<file path="src/rtl/serial_if_pkg.sv">
// Shared widths and word types for the serial interface datapath.
// Latency: n/a (declarations only).
// Backpressure: n/a.
package serial_if_pkg;

  localparam int DEFAULT_CMD_W = 8;   // write-phase tclk count
  localparam int DEFAULT_RD_W  = 9;   // read-phase tclk count
  localparam int FRAME_LEN     = 40;  // FSM cycles per complete frame

  typedef logic [DEFAULT_CMD_W-1:0] cmd_t;
  typedef logic [DEFAULT_RD_W-1:0]  rsp_t;

endpackage

</file>
<file path="src/rtl/serial_shift_datapath_edge_detect.sv">
// Registers a level and flags its rising and falling transitions.
// Latency: rise/fall are combinational against the one-cycle-old copy.
// Backpressure: none; every transition produces exactly one pulse.
module edge_detect (
  input  logic clk,
  input  logic rst_n,
  input  logic sig,
  output logic rise,
  output logic fall
);

  logic sig_q;

  // One-cycle history of the watched level.
  always_ff @(posedge clk or negedge rst_n) begin
    if (!rst_n) begin
      sig_q <= 1'b0;
    end else begin
      sig_q <= sig;
    end
  end

  assign rise = sig & ~sig_q;
  assign fall = ~sig & sig_q;

endmodule

</file>
<file path="src/rtl/serial_shift_datapath.sv">
// Serializes a queued command MSB-first and deserializes the response per frame.
// Latency: rd_valid one clock after trst is sampled low; cmd_ready drops one clock after accept.
// Backpressure: single-entry holding register; cmd_ready low until the next frame start empties it.
module serial_shift_datapath
  import serial_if_pkg::*;
#(
  parameter int CMD_W = DEFAULT_CMD_W,
  parameter int RD_W  = DEFAULT_RD_W
) (
  input  logic            clk,
  input  logic            rst_n,
  input  logic            tclk,
  input  logic            trst,
  input  logic            dq_en,
  input  logic            sr_en,
  input  logic [CMD_W-1:0] cmd_data,
  input  logic            cmd_valid,
  output logic            cmd_ready,
  input  logic            dq_in,
  output logic            dq_out,
  output logic            dq_oe,
  output logic [RD_W-1:0] rd_data,
  output logic            rd_valid,
  output logic            frame_err
);

  // Counters must reach one past the nominal count so overruns are visible.
  localparam int TXC_W = $clog2(CMD_W + 2);
  localparam int RXC_W = $clog2(RD_W + 2);

  localparam logic [TXC_W-1:0] TX_FULL = TXC_W'(CMD_W);
  localparam logic [TXC_W-1:0] TX_SAT  = TXC_W'(CMD_W + 1);
  localparam logic [RXC_W-1:0] RX_FULL = RXC_W'(RD_W);
  localparam logic [RXC_W-1:0] RX_SAT  = RXC_W'(RD_W + 1);

  logic             frame_start;
  logic             frame_end;
  logic             accept;
  logic             tx_step;
  logic             rx_step;

  logic             hold_full;
  logic [CMD_W-1:0] hold_data;
  logic [CMD_W-1:0] tx_shift;
  logic [TXC_W-1:0] tx_cnt;
  logic [RD_W-1:0]  rx_shift;
  logic [RXC_W-1:0] rx_cnt;

  edge_detect u_trst_edge (
    .clk   (clk),
    .rst_n (rst_n),
    .sig   (trst),
    .rise  (frame_start),
    .fall  (frame_end)
  );

  assign cmd_ready = ~hold_full;
  assign accept    = cmd_valid & cmd_ready;

  // Advance after the tclk-high half so each bit spans its low and high cycles.
  assign tx_step = dq_en & tclk & ~sr_en;
  // Read samples only inside a frame and only when we are not driving the line.
  assign rx_step = sr_en & ~dq_en & trst;

  assign dq_out = tx_shift[CMD_W-1];
  assign dq_oe  = dq_en;

  // Holding register: a word accepted on the frame-start cycle waits for the next frame.
  always_ff @(posedge clk or negedge rst_n) begin
    if (!rst_n) begin
      hold_full <= 1'b0;
      hold_data <= '0;
    end else begin
      if (accept) begin
        hold_data <= cmd_data;
      end
      if (frame_start) begin
        hold_full <= accept;
      end else if (accept) begin
        hold_full <= 1'b1;
      end
    end
  end

  // Per-frame shift registers and bit counters, restarted on every frame start.
  always_ff @(posedge clk or negedge rst_n) begin
    if (!rst_n) begin
      tx_shift <= '0;
      tx_cnt   <= '0;
      rx_shift <= '0;
      rx_cnt   <= '0;
    end else if (frame_start) begin
      tx_shift <= hold_full ? hold_data : '0;
      tx_cnt   <= '0;
      rx_shift <= '0;
      rx_cnt   <= '0;
    end else begin
      if (tx_step) begin
        tx_shift <= {tx_shift[CMD_W-2:0], 1'b0};
        if (tx_cnt != TX_SAT) begin
          tx_cnt <= tx_cnt + 1'b1;
        end
      end
      if (rx_step) begin
        rx_shift <= {rx_shift[RD_W-2:0], dq_in};
        if (rx_cnt != RX_SAT) begin
          rx_cnt <= rx_cnt + 1'b1;
        end
      end
    end
  end

  // Frame-end publication: response word plus single-cycle valid and error pulses.
  always_ff @(posedge clk or negedge rst_n) begin
    if (!rst_n) begin
      rd_data   <= '0;
      rd_valid  <= 1'b0;
      frame_err <= 1'b0;
    end else begin
      rd_valid  <= frame_end;
      frame_err <= frame_end & ((tx_cnt != TX_FULL) | (rx_cnt != RX_FULL));
      if (frame_end) begin
        rd_data <= rx_shift;
      end
    end
  end

endmodule

</file>
<file path="config.mk">
export PLATFORM = asap7
export DESIGN_NAME = serial_shift_datapath
export DESIGN_NICKNAME = d
export VERILOG_FILES = /design/src/rtl/serial_if_pkg.sv /design/src/rtl/serial_shift_datapath_edge_detect.sv /design/src/rtl/serial_shift_datapath.sv
export SDC_FILE = /design/constraint.sdc
export NUM_CORES = 1
export LEC_CHECK = 0
export BUFFER_PORTS_ARGS = -buffer_cell BUFx2_ASAP7_75t_R
export CORE_AREA = 1 1 10.9 11.1
export CORNER = TC
export DETAILED_ROUTE_END_ITERATION = 10
export DIE_AREA = 0 0 11.9 12.1
export GPL_TIMING_DRIVEN = 0
export PLACE_DENSITY = 0.53
export SYNTH_ARGS = -nofsm -noshare
export SYNTH_HDL_FRONTEND = slang
export SYNTH_SLANG_ARGS = --single-unit
</file>
<file path="constraint.sdc">
# times in ps, capacitances in fF
create_clock -name clk -period 457 [get_ports clk]
set_clock_uncertainty 15 [all_clocks]
set_input_delay 68.55 -clock clk [delete_from_list [all_inputs] [get_ports clk]]
set_output_delay 68.55 -clock clk [all_outputs]
set_load 10 [all_outputs]
</file>
==> results.json, run 1 <==
{
  "status": "complete, no violations",
  "synth_comb_area_leader": "compound AO/OA/AOI/OAI gates",
  "wire_per_inst_um": 1.48,
  "min_period_ps": 259,
  "clockBufferDepth": 2,
  "cp-end-kind": "output pin",
  "final_cell_mix": "DFFASRHQNx1, TIEHIx1, BUFx2, INVx1, NAND2x1",
  "drtIter0Drc": 49,
  "seqPwrFrac_pct": 47.7,
  "postRouteAntennaNets": 0,
  "crit_path_start_kind": "flip-flop",
  "yosys.cell_types.count": 29,
  "ys_ff_latch": 46,
  "p_leak_nw": 23.4,
  "coreArea_um2": 98.2,
  "maxCapViolCount": 0,
  "ctsHtreeMaxLevel": 2,
  "grt_setup_unrepaired": "false",
  "syn_avg_cell_area_um2": 0.159,
  "n_antenna_cell": 0,
  "num_rows": 37,
  "post-cts-setup-buffers": 0,
  "holdBufCountCts": 1,
  "cts_tree": "built",
  "grt_overflow": 0,
  "slew_violations": 0,
  "p_comb_share_pct": 31.9,
  "dieHeight_um": 12.1,
  "die-area_um2": 144,
  "area_growth_pct": 21.4,
  "power_switching_w": 0.000104,
  "wl_m4_um": 36,
  "final_core_util_pct": 39.6,
  "clock_latency_ps": 57,
  "hold_class": "input port to flip-flop",
  "synth_compound_area_share_pct": 20.0,
  "postSynthCellCount": 202,
  "cts_resized": 0,
  "totalWireLength_um": 530,
  "io_pins": 30,
  "clkTransAtPathRegs_ps": 44,
  "powerDensity_nw_per_um2": 6920,
  "drc": 0,
  "critical-path-top-delay-family": "flip-flops",
  "timing.fmax_mhz": 3850,
  "clkPwrFrac_pct": 20.4,
  "worst_slew_pin_slew_ps": 208,
  "finalCritPeriodShare_pct": 56.8,
  "max-slew-margin-rel_pct": 35.0,
  "crit_chain": "INVx1, BUFx2",
  "dr.max_layer_used": "M5",
  "fp.dieW_um": 11.9,
  "syn_area_um2": 32.0,
  "drive_above_1_share_pct": 30.6,
  "final_nets": 299,
  "vias": 2040,
  "synth-xor-area-share_pct": 0.501,
  "grt_pass1_vias": 1949,
  "dr_wl_m3_um": 256,
  "setup-violations-final": 0,
  "grt_use_total_pct": 4.85,
  "switching_share_pct": 38.6,
  "criticalPathCategory": "flip-flop to output pin",
  "worst_ep_required_time_ps": 373,
  "start_util_pct": 32.6,
  "port_buffers": 28,
  "peakVddDrop_mv": 1.97,
  "worstPathArrival_ps": 176,
  "timing.setup.tns_ps": 0,
  "slowest_delay_ps": 65,
  "hpwl_um": 389,
  "crit_buf_inv": 2,
  "via_per_inst": 5.70,
  "cell_internal_pwr_w": 0.000165,
  "worst_slack_ps": 198,
  "yosys.area_share.simple_pct": 17.8,
  "yosysWarnings": 1,
  "hold_violations": 0,
  "pre_cts_ws_ps": 176,
  "clkSinkCount": 46,
  "synth_fa_ha_area_share_pct": 0,
  "worst-path-max-fanout": 2,
  "grt_pass1_wl_um": 901,
  "first_pass_iters": 4,
  "root_buffer": "BUFx2",
  "gp_congestion": 0.493,
  "cts_made_buffers": 5,
  "yosysSeqAreaShare_pct": 54.5,
  "n_fill_cell": 527,
  "grt_max_degree": 47,
  "wl_m2_um": 218,
  "critPathSlowestCell": "DFFASRHQNx1"
}
==> power groups by stage <==
stage / Combinational (W) / Clock [W] / Sequential (W)
after floorplan: 0.0000688 / 0 / 0.000133
after global placement: 0.0000861 / 0 / 0.000132
after detailed placement: 0.0000865 / 0 / 0.000132
after CTS: 0.0000867 / 0.0000564 / 0.000128
after global routing: 0.0000909 / 0.0000592 / 0.000130
final: 0.0000859 / 0.0000549 / 0.000128
==> registers in the layout (all words and copies together), names as in the netlist <==
name and flops:
rx_cnt 4, hold_full 1, tx_cnt 4, hold_data 8, rx_shift 9, tx_shift 8, u_trst_edge.sig_q 1, rd_data 9
frame_err 1, rd_valid 1
==> kinds of logic after synthesis <==
kind of cell	Yosys count
other cells	1
buf+inv	38
flops	46
xor+xnor	1
simple gates	61
compound gates	55
==> area by class of cell <==
| type | instances | area [um2] | area share, % |
|---|---|---|---|
| Sequential cell | 46 | 17.4 | 44.9 |
| Multi-Input combinational cell | 117 | 12.2 | 31.5 |
| Tap cell | 74 | 2.16 | 5.55 |
| Timing Repair Buffer | 29 | 2.11 | 5.44 |
| Tie cell | 46 | 2.01 | 5.18 |
| Inverter | 26 | 1.20 | 3.08 |
| Buffer | 12 | 1.09 | 2.81 |
| Clock buffer | 6 | 0.437 | 1.13 |
| Clock inverter | 2 | 0.160 | 0.413 |
==> tightest hold or removal path: cells and delay by family <==
| family | cells | cell delay (ps) |
|---|---|---|
| buf+inv | 2 | 23 |
| compound gates | 1 | 9 |
==> per-layer routing <==
metal  global-route usage [%]  vias to the layer above
M7                          0                        -
M6                          0                        0
M5                       1.76                        0
M1                          -                      804
M3                       9.37                       69
M2                       10.8                     1148
M4                       1.96                       19
==> path summary, 6_finish.rpt <==
path,from,slack (ps),cells past startpoint,to
worst min register to register,rx_shift[1]$_DFFE_PN0P_,46,1,rx_shift[2]$_DFFE_PN0P_
max in group asynchronous,rst_n,352,1,tx_cnt[1]$_DFFE_PN0P_
worst max register to register,u_trst_edge.sig_q$_DFF_PN0_,203,5,tx_shift[2]$_DFFE_PN0P_
worst min-delay path,dq_in,6,3,rx_shift[0]$_DFFE_PN0P_
min in group asynchronous,rst_n,24,1,rd_data[1]$_DFFE_PN0P_
worst max-delay path,rd_data[1]$_DFFE_PN0P_,198,2,rd_data[1]
==> cell usage after synthesis <==
library cell | n | area (um2)
AND2x2 | 3 | 0.262
AND3x1 | 7 | 0.612
AND4x1 | 1 | 0.102
AND4x2 | 6 | 0.700
AND5x1 | 1 | 0.117
AO21x1 | 7 | 0.612
AO221x1 | 2 | 0.292
AO32x1 | 2 | 0.233
AOI211x1 | 1 | 0.175
BUFx2 | 5 | 0.365
BUFx3 | 5 | 0.437
BUFx6f | 2 | 0.292
DFFASRHQNx1 | 46 | 17.4
INVx1 | 25 | 1.09
INVx5 | 1 | 0.102
NAND2x1 | 21 | 1.84
NOR2x1 | 3 | 0.262
NOR2x2 | 1 | 0.146
OA211x2 | 2 | 0.233
OA21x2 | 19 | 1.94
OA22x2 | 2 | 0.292
OAI21x1 | 10 | 1.17
OAI22x1 | 10 | 1.46
OR2x2 | 3 | 0.262
OR3x1 | 11 | 0.962
OR4x1 | 3 | 0.306
OR5x1 | 1 | 0.117
TIEHIx1 | 1 | 0.0437
XNOR2x2 | 1 | 0.160
==> stage by stage <==
| step | hold WS [ps] | cell area, um2 | std cells | total power, W |
|---|---|---|---|---|
| CTS | 5.08 | 38.9 | 358 | 0.000272 |
| floorplan | 32.4 | 34.0 | 247 | 0.000202 |
| detailed placement | 48.8 | 38.2 | 349 | 0.000218 |
| global route | 3.82 | 38.9 | 358 | 0.000280 |
| global placement | 48.9 | 38.2 | 349 | 0.000218 |
| finish | 6.03 | 38.9 | 358 | 0.000269 |
(Power assumes the default switching activity.)
==> run 2, diff against run 1 <==
--- a/config.mk
+++ b/config.mk
@@ -5,11 +5,12 @@
 export SDC_FILE = /design/constraint.sdc
 export NUM_CORES = 1
 export LEC_CHECK = 0
+export ABC_AREA = 1
 export BUFFER_PORTS_ARGS = -buffer_cell BUFx2_ASAP7_75t_R
-export CORE_AREA = 1 1 10.9 11.1
+export CORE_AREA = 1 1 11.2 11.4
 export CORNER = TC
 export DETAILED_ROUTE_END_ITERATION = 10
-export DIE_AREA = 0 0 11.9 12.1
+export DIE_AREA = 0 0 12.2 12.4
 export GPL_TIMING_DRIVEN = 0
 export PLACE_DENSITY = 0.53
 export SYNTH_ARGS = -nofsm -noshare
==> constraint.sdc (replaced) <==
# times in ps, capacitances in fF
create_clock -name clk -period 240 [get_ports clk]
set_clock_uncertainty 15 [all_clocks]
set_input_delay 36 -clock clk [delete_from_list [all_inputs] [get_ports clk]]
set_output_delay 36 -clock clk [all_outputs]
set_load 10 [all_outputs]
==> run 2 against run 1 <==
Compared with the run above:
- first-iteration DRC count down 49%
- final cell count up 17%
- setup slack worse by 190 ps
- synthesized cell count up 14%
- hold slack worse by 8.3 ps
- combinational power up 140%
- highest routed layer unchanged
- count of clock-buffer cells in the layout unchanged
- critical path depth up 4
- utilization up 2.2 points
- final area up 12%
- the run now ends with hold timing unresolved
==> results.json, run 2 <==
{
  "reg2regPathDepth": 6,
  "io_pins": 30,
  "syn_area_um2": 34.0,
  "grt_use_total_pct": 4.66,
  "area_growth_pct": 27.8,
  "layout_commonest_cell": "BUFx2",
  "hold_violations": 6,
  "r2r_start": "u_trst_edge.sig_q$_DFF_PN0_",
  "clkSinkCount": 46,
  "hold_ws_ps": -2.29,
  "coreArea_um2": 104,
  "yosysSeqAreaShare_pct": 51.2,
  "criticalPathCategory": "flip-flop to flip-flop",
  "syn_avg_cell_area_um2": 0.147,
  "p_total_w": 0.000563,
  "grt_setup_unrepaired": "false",
  "yosysTopAreaCellShare_pct": 51.2,
  "peakVddDrop_mv": 3.14,
  "status": "finished, violations left",
  "hpwl_um": 390,
  "clkTransAtPathRegs_ps": 45,
  "postRouteAntennaNets": 0,
  "grt_pass1_vias": 2086,
  "p_leak_nw": 27.9,
  "drtIter0Drc": 25,
  "min_period_ps": 235,
  "final_core_util_pct": 41.8,
  "gp_congestion": 0.510,
  "ys_ff_latch": 46,
  "synth_ff_type": "DFFASRHQNx1",
  "die-area_um2": 151,
  "hold_class": "input port to async pin",
  "n_fill_cell": 578,
  "yosysMostFrequentCell": "DFFASRHQNx1",
  "wire_per_inst_um": 1.28,
  "synth_area_leader_cell": "DFFASRHQNx1",
  "instances_no_fill": 418,
  "start_util_pct": 32.7,
  "worst_slack_ps": 5.44,
  "num_rows": 38,
  "vias": 2197,
  "violations": "hold timing",
  "maxCapViolCount": 0,
  "first_pass_iters": 2,
  "worst_slew_pin_slew_ps": 198,
  "r2r_slack_ps": 5,
  "cts_tree": "built",
  "worst-path-max-fanout": 7,
  "dieHeight_um": 12.4,
  "clockBufferDepth": 2,
  "area.sequential_um2": 17.4,
  "place_inst": 381,
  "finalCritPeriodShare_pct": 97.7,
  "drc": 0,
  "yosys.cell_types.count": 26,
  "worst_ep_required_time_ps": 263,
  "n_antenna_cell": 0,
  "max-slew-margin-rel_pct": 38.2,
  "ctsHtreeMaxLevel": 2,
  "crit_path_start_kind": "flip-flop",
  "pre_cts_ws_ps": -35.2,
  "final_cell_mix": "BUFx2, DFFASRHQNx1, TIEHIx1, INVx1, NOR2x1",
  "root_buffer": "BUFx2",
  "totalWireLength_um": 535,
  "top_regs": "rd_data (9), rx_shift (9)",
  "final_nets": 357,
  "grt_overflow": 0,
  "slew_violations": 0,
  "grt_max_degree": 47,
  "port_buffers": 29,
  "cts_made_buffers": 5,
  "worstPathArrival_ps": 258,
  "setup-violations-final": 0,
  "async_flop_share_pct": 100,
  "fp.dieW_um": 12.2,
  "multiInputGateArea_um2": 14.0,
  "postSynthCellCount": 231,
  "powerDensity_nw_per_um2": 12900,
  "cp-end-kind": "flip-flop",
  "via_per_inst": 5.26,
  "r2r-end": "rx_cnt[3]$_DFFE_PN0P_",
  "drive_above_1_share_pct": 25.1,
  "timing.fmax_mhz": 4260,
  "synth_area_leaders": "DFFASRHQNx1, NOR2x1, OAI21x1",
  "grt_pass1_wl_um": 924,
  "yosysWarnings": 1,
  "yosys-top-cells-count": "DFFASRHQNx1, INVx1, NOR2x1",
  "clock_latency_ps": 56
}
==> run 2: repair_timing <==
item | in CTS | in global routing
endpoints found under the setup margin | 21 | 7
pin swaps | 0 | 0
gates resized for setup | 3 | 1
hold buffers | 22 | 0
endpoints found under the hold margin | 12 | 0
setup buffers | 2 | 6
==> run 2: worst max-delay path, stage by stage, from the launching register on <==
cell	delay, ps
DFFASRHQNx1	72
BUFx3	31
NAND2x2	31
NAND2x1	25
NOR2x1	17
OAI21x1	13
OAI21x1	10
==> run 2: through the flow <==
step           TNS (ps)  hold WS (ps)  instance area (um2)
6_report              0         -2.29                 43.5
5_1_grt               0          1.09                 43.5
4_1_cts               0         0.964                 43.1
3_5_place_dp       -223          29.3                 40.4
3_3_place_gp       -224          29.1                 40.4
2_1_floorplan      -103        -0.163                 36.1
==> run 2: worst max path at each step <==
stage | startpoint | endpoint | cells past startpoint
2_1_floorplan | u_trst_edge.sig_q$_DFF_PN0_ | tx_shift[1]$_DFFE_PN0P_ | 5
3_3_place_gp | u_trst_edge.sig_q$_DFF_PN0_ | tx_shift[2]$_DFFE_PN0P_ | 5
3_5_place_dp | u_trst_edge.sig_q$_DFF_PN0_ | tx_shift[2]$_DFFE_PN0P_ | 5
4_1_cts | hold_full$_DFFE_PN0P_ | cmd_ready | 1
5_1_grt | u_trst_edge.sig_q$_DFF_PN0_ | tx_shift[5]$_DFFE_PN0P_ | 5
6_report | u_trst_edge.sig_q$_DFF_PN0_ | rx_cnt[3]$_DFFE_PN0P_ | 6
==> run 2: logic make-up after synthesis <==
logic type / after synthesis / share of synthesized area, %
and+or+nand+nor: 68 / 18.9
AOI/OAI and AO/OA: 66 / 22.1
buffers and inverters: 50 / 7.71
DFF: 46 / 51.2
other: 1 / 0.129
==> run 2: final cells by class <==
class                           count  area share (%)
Sequential cell                    46            40.1
Multi-Input combinational cell    134            32.3
Timing Repair Buffer               59            10.3
Tap cell                           76            5.09
Tie cell                           46            4.62
Inverter                           43            4.39
Buffer                              6            1.51
Clock buffer                        6            1.31
Clock inverter                      2           0.436
==> run 2: per-layer routing <==
layer	track usage, %	wire length [um]	vias to the layer above
M1	-	-	910
M2	10.2	225	1214
M3	9.46	261	61
M4	1.89	35	12
M5	1.27	13	0
M6	0	0	0
M7	0	0	-
==> run 2: report_power, final <==
part / leakage (nW) / switching [W] / internal, W
clock network: 0.878 / 0.0000772 / 0.0000436
registers: 7.07 / 0.0000285 / 0.000209
logic: 19.9 / 0.000122 / 0.0000818
total: 27.9 / 0.000228 / 0.000335
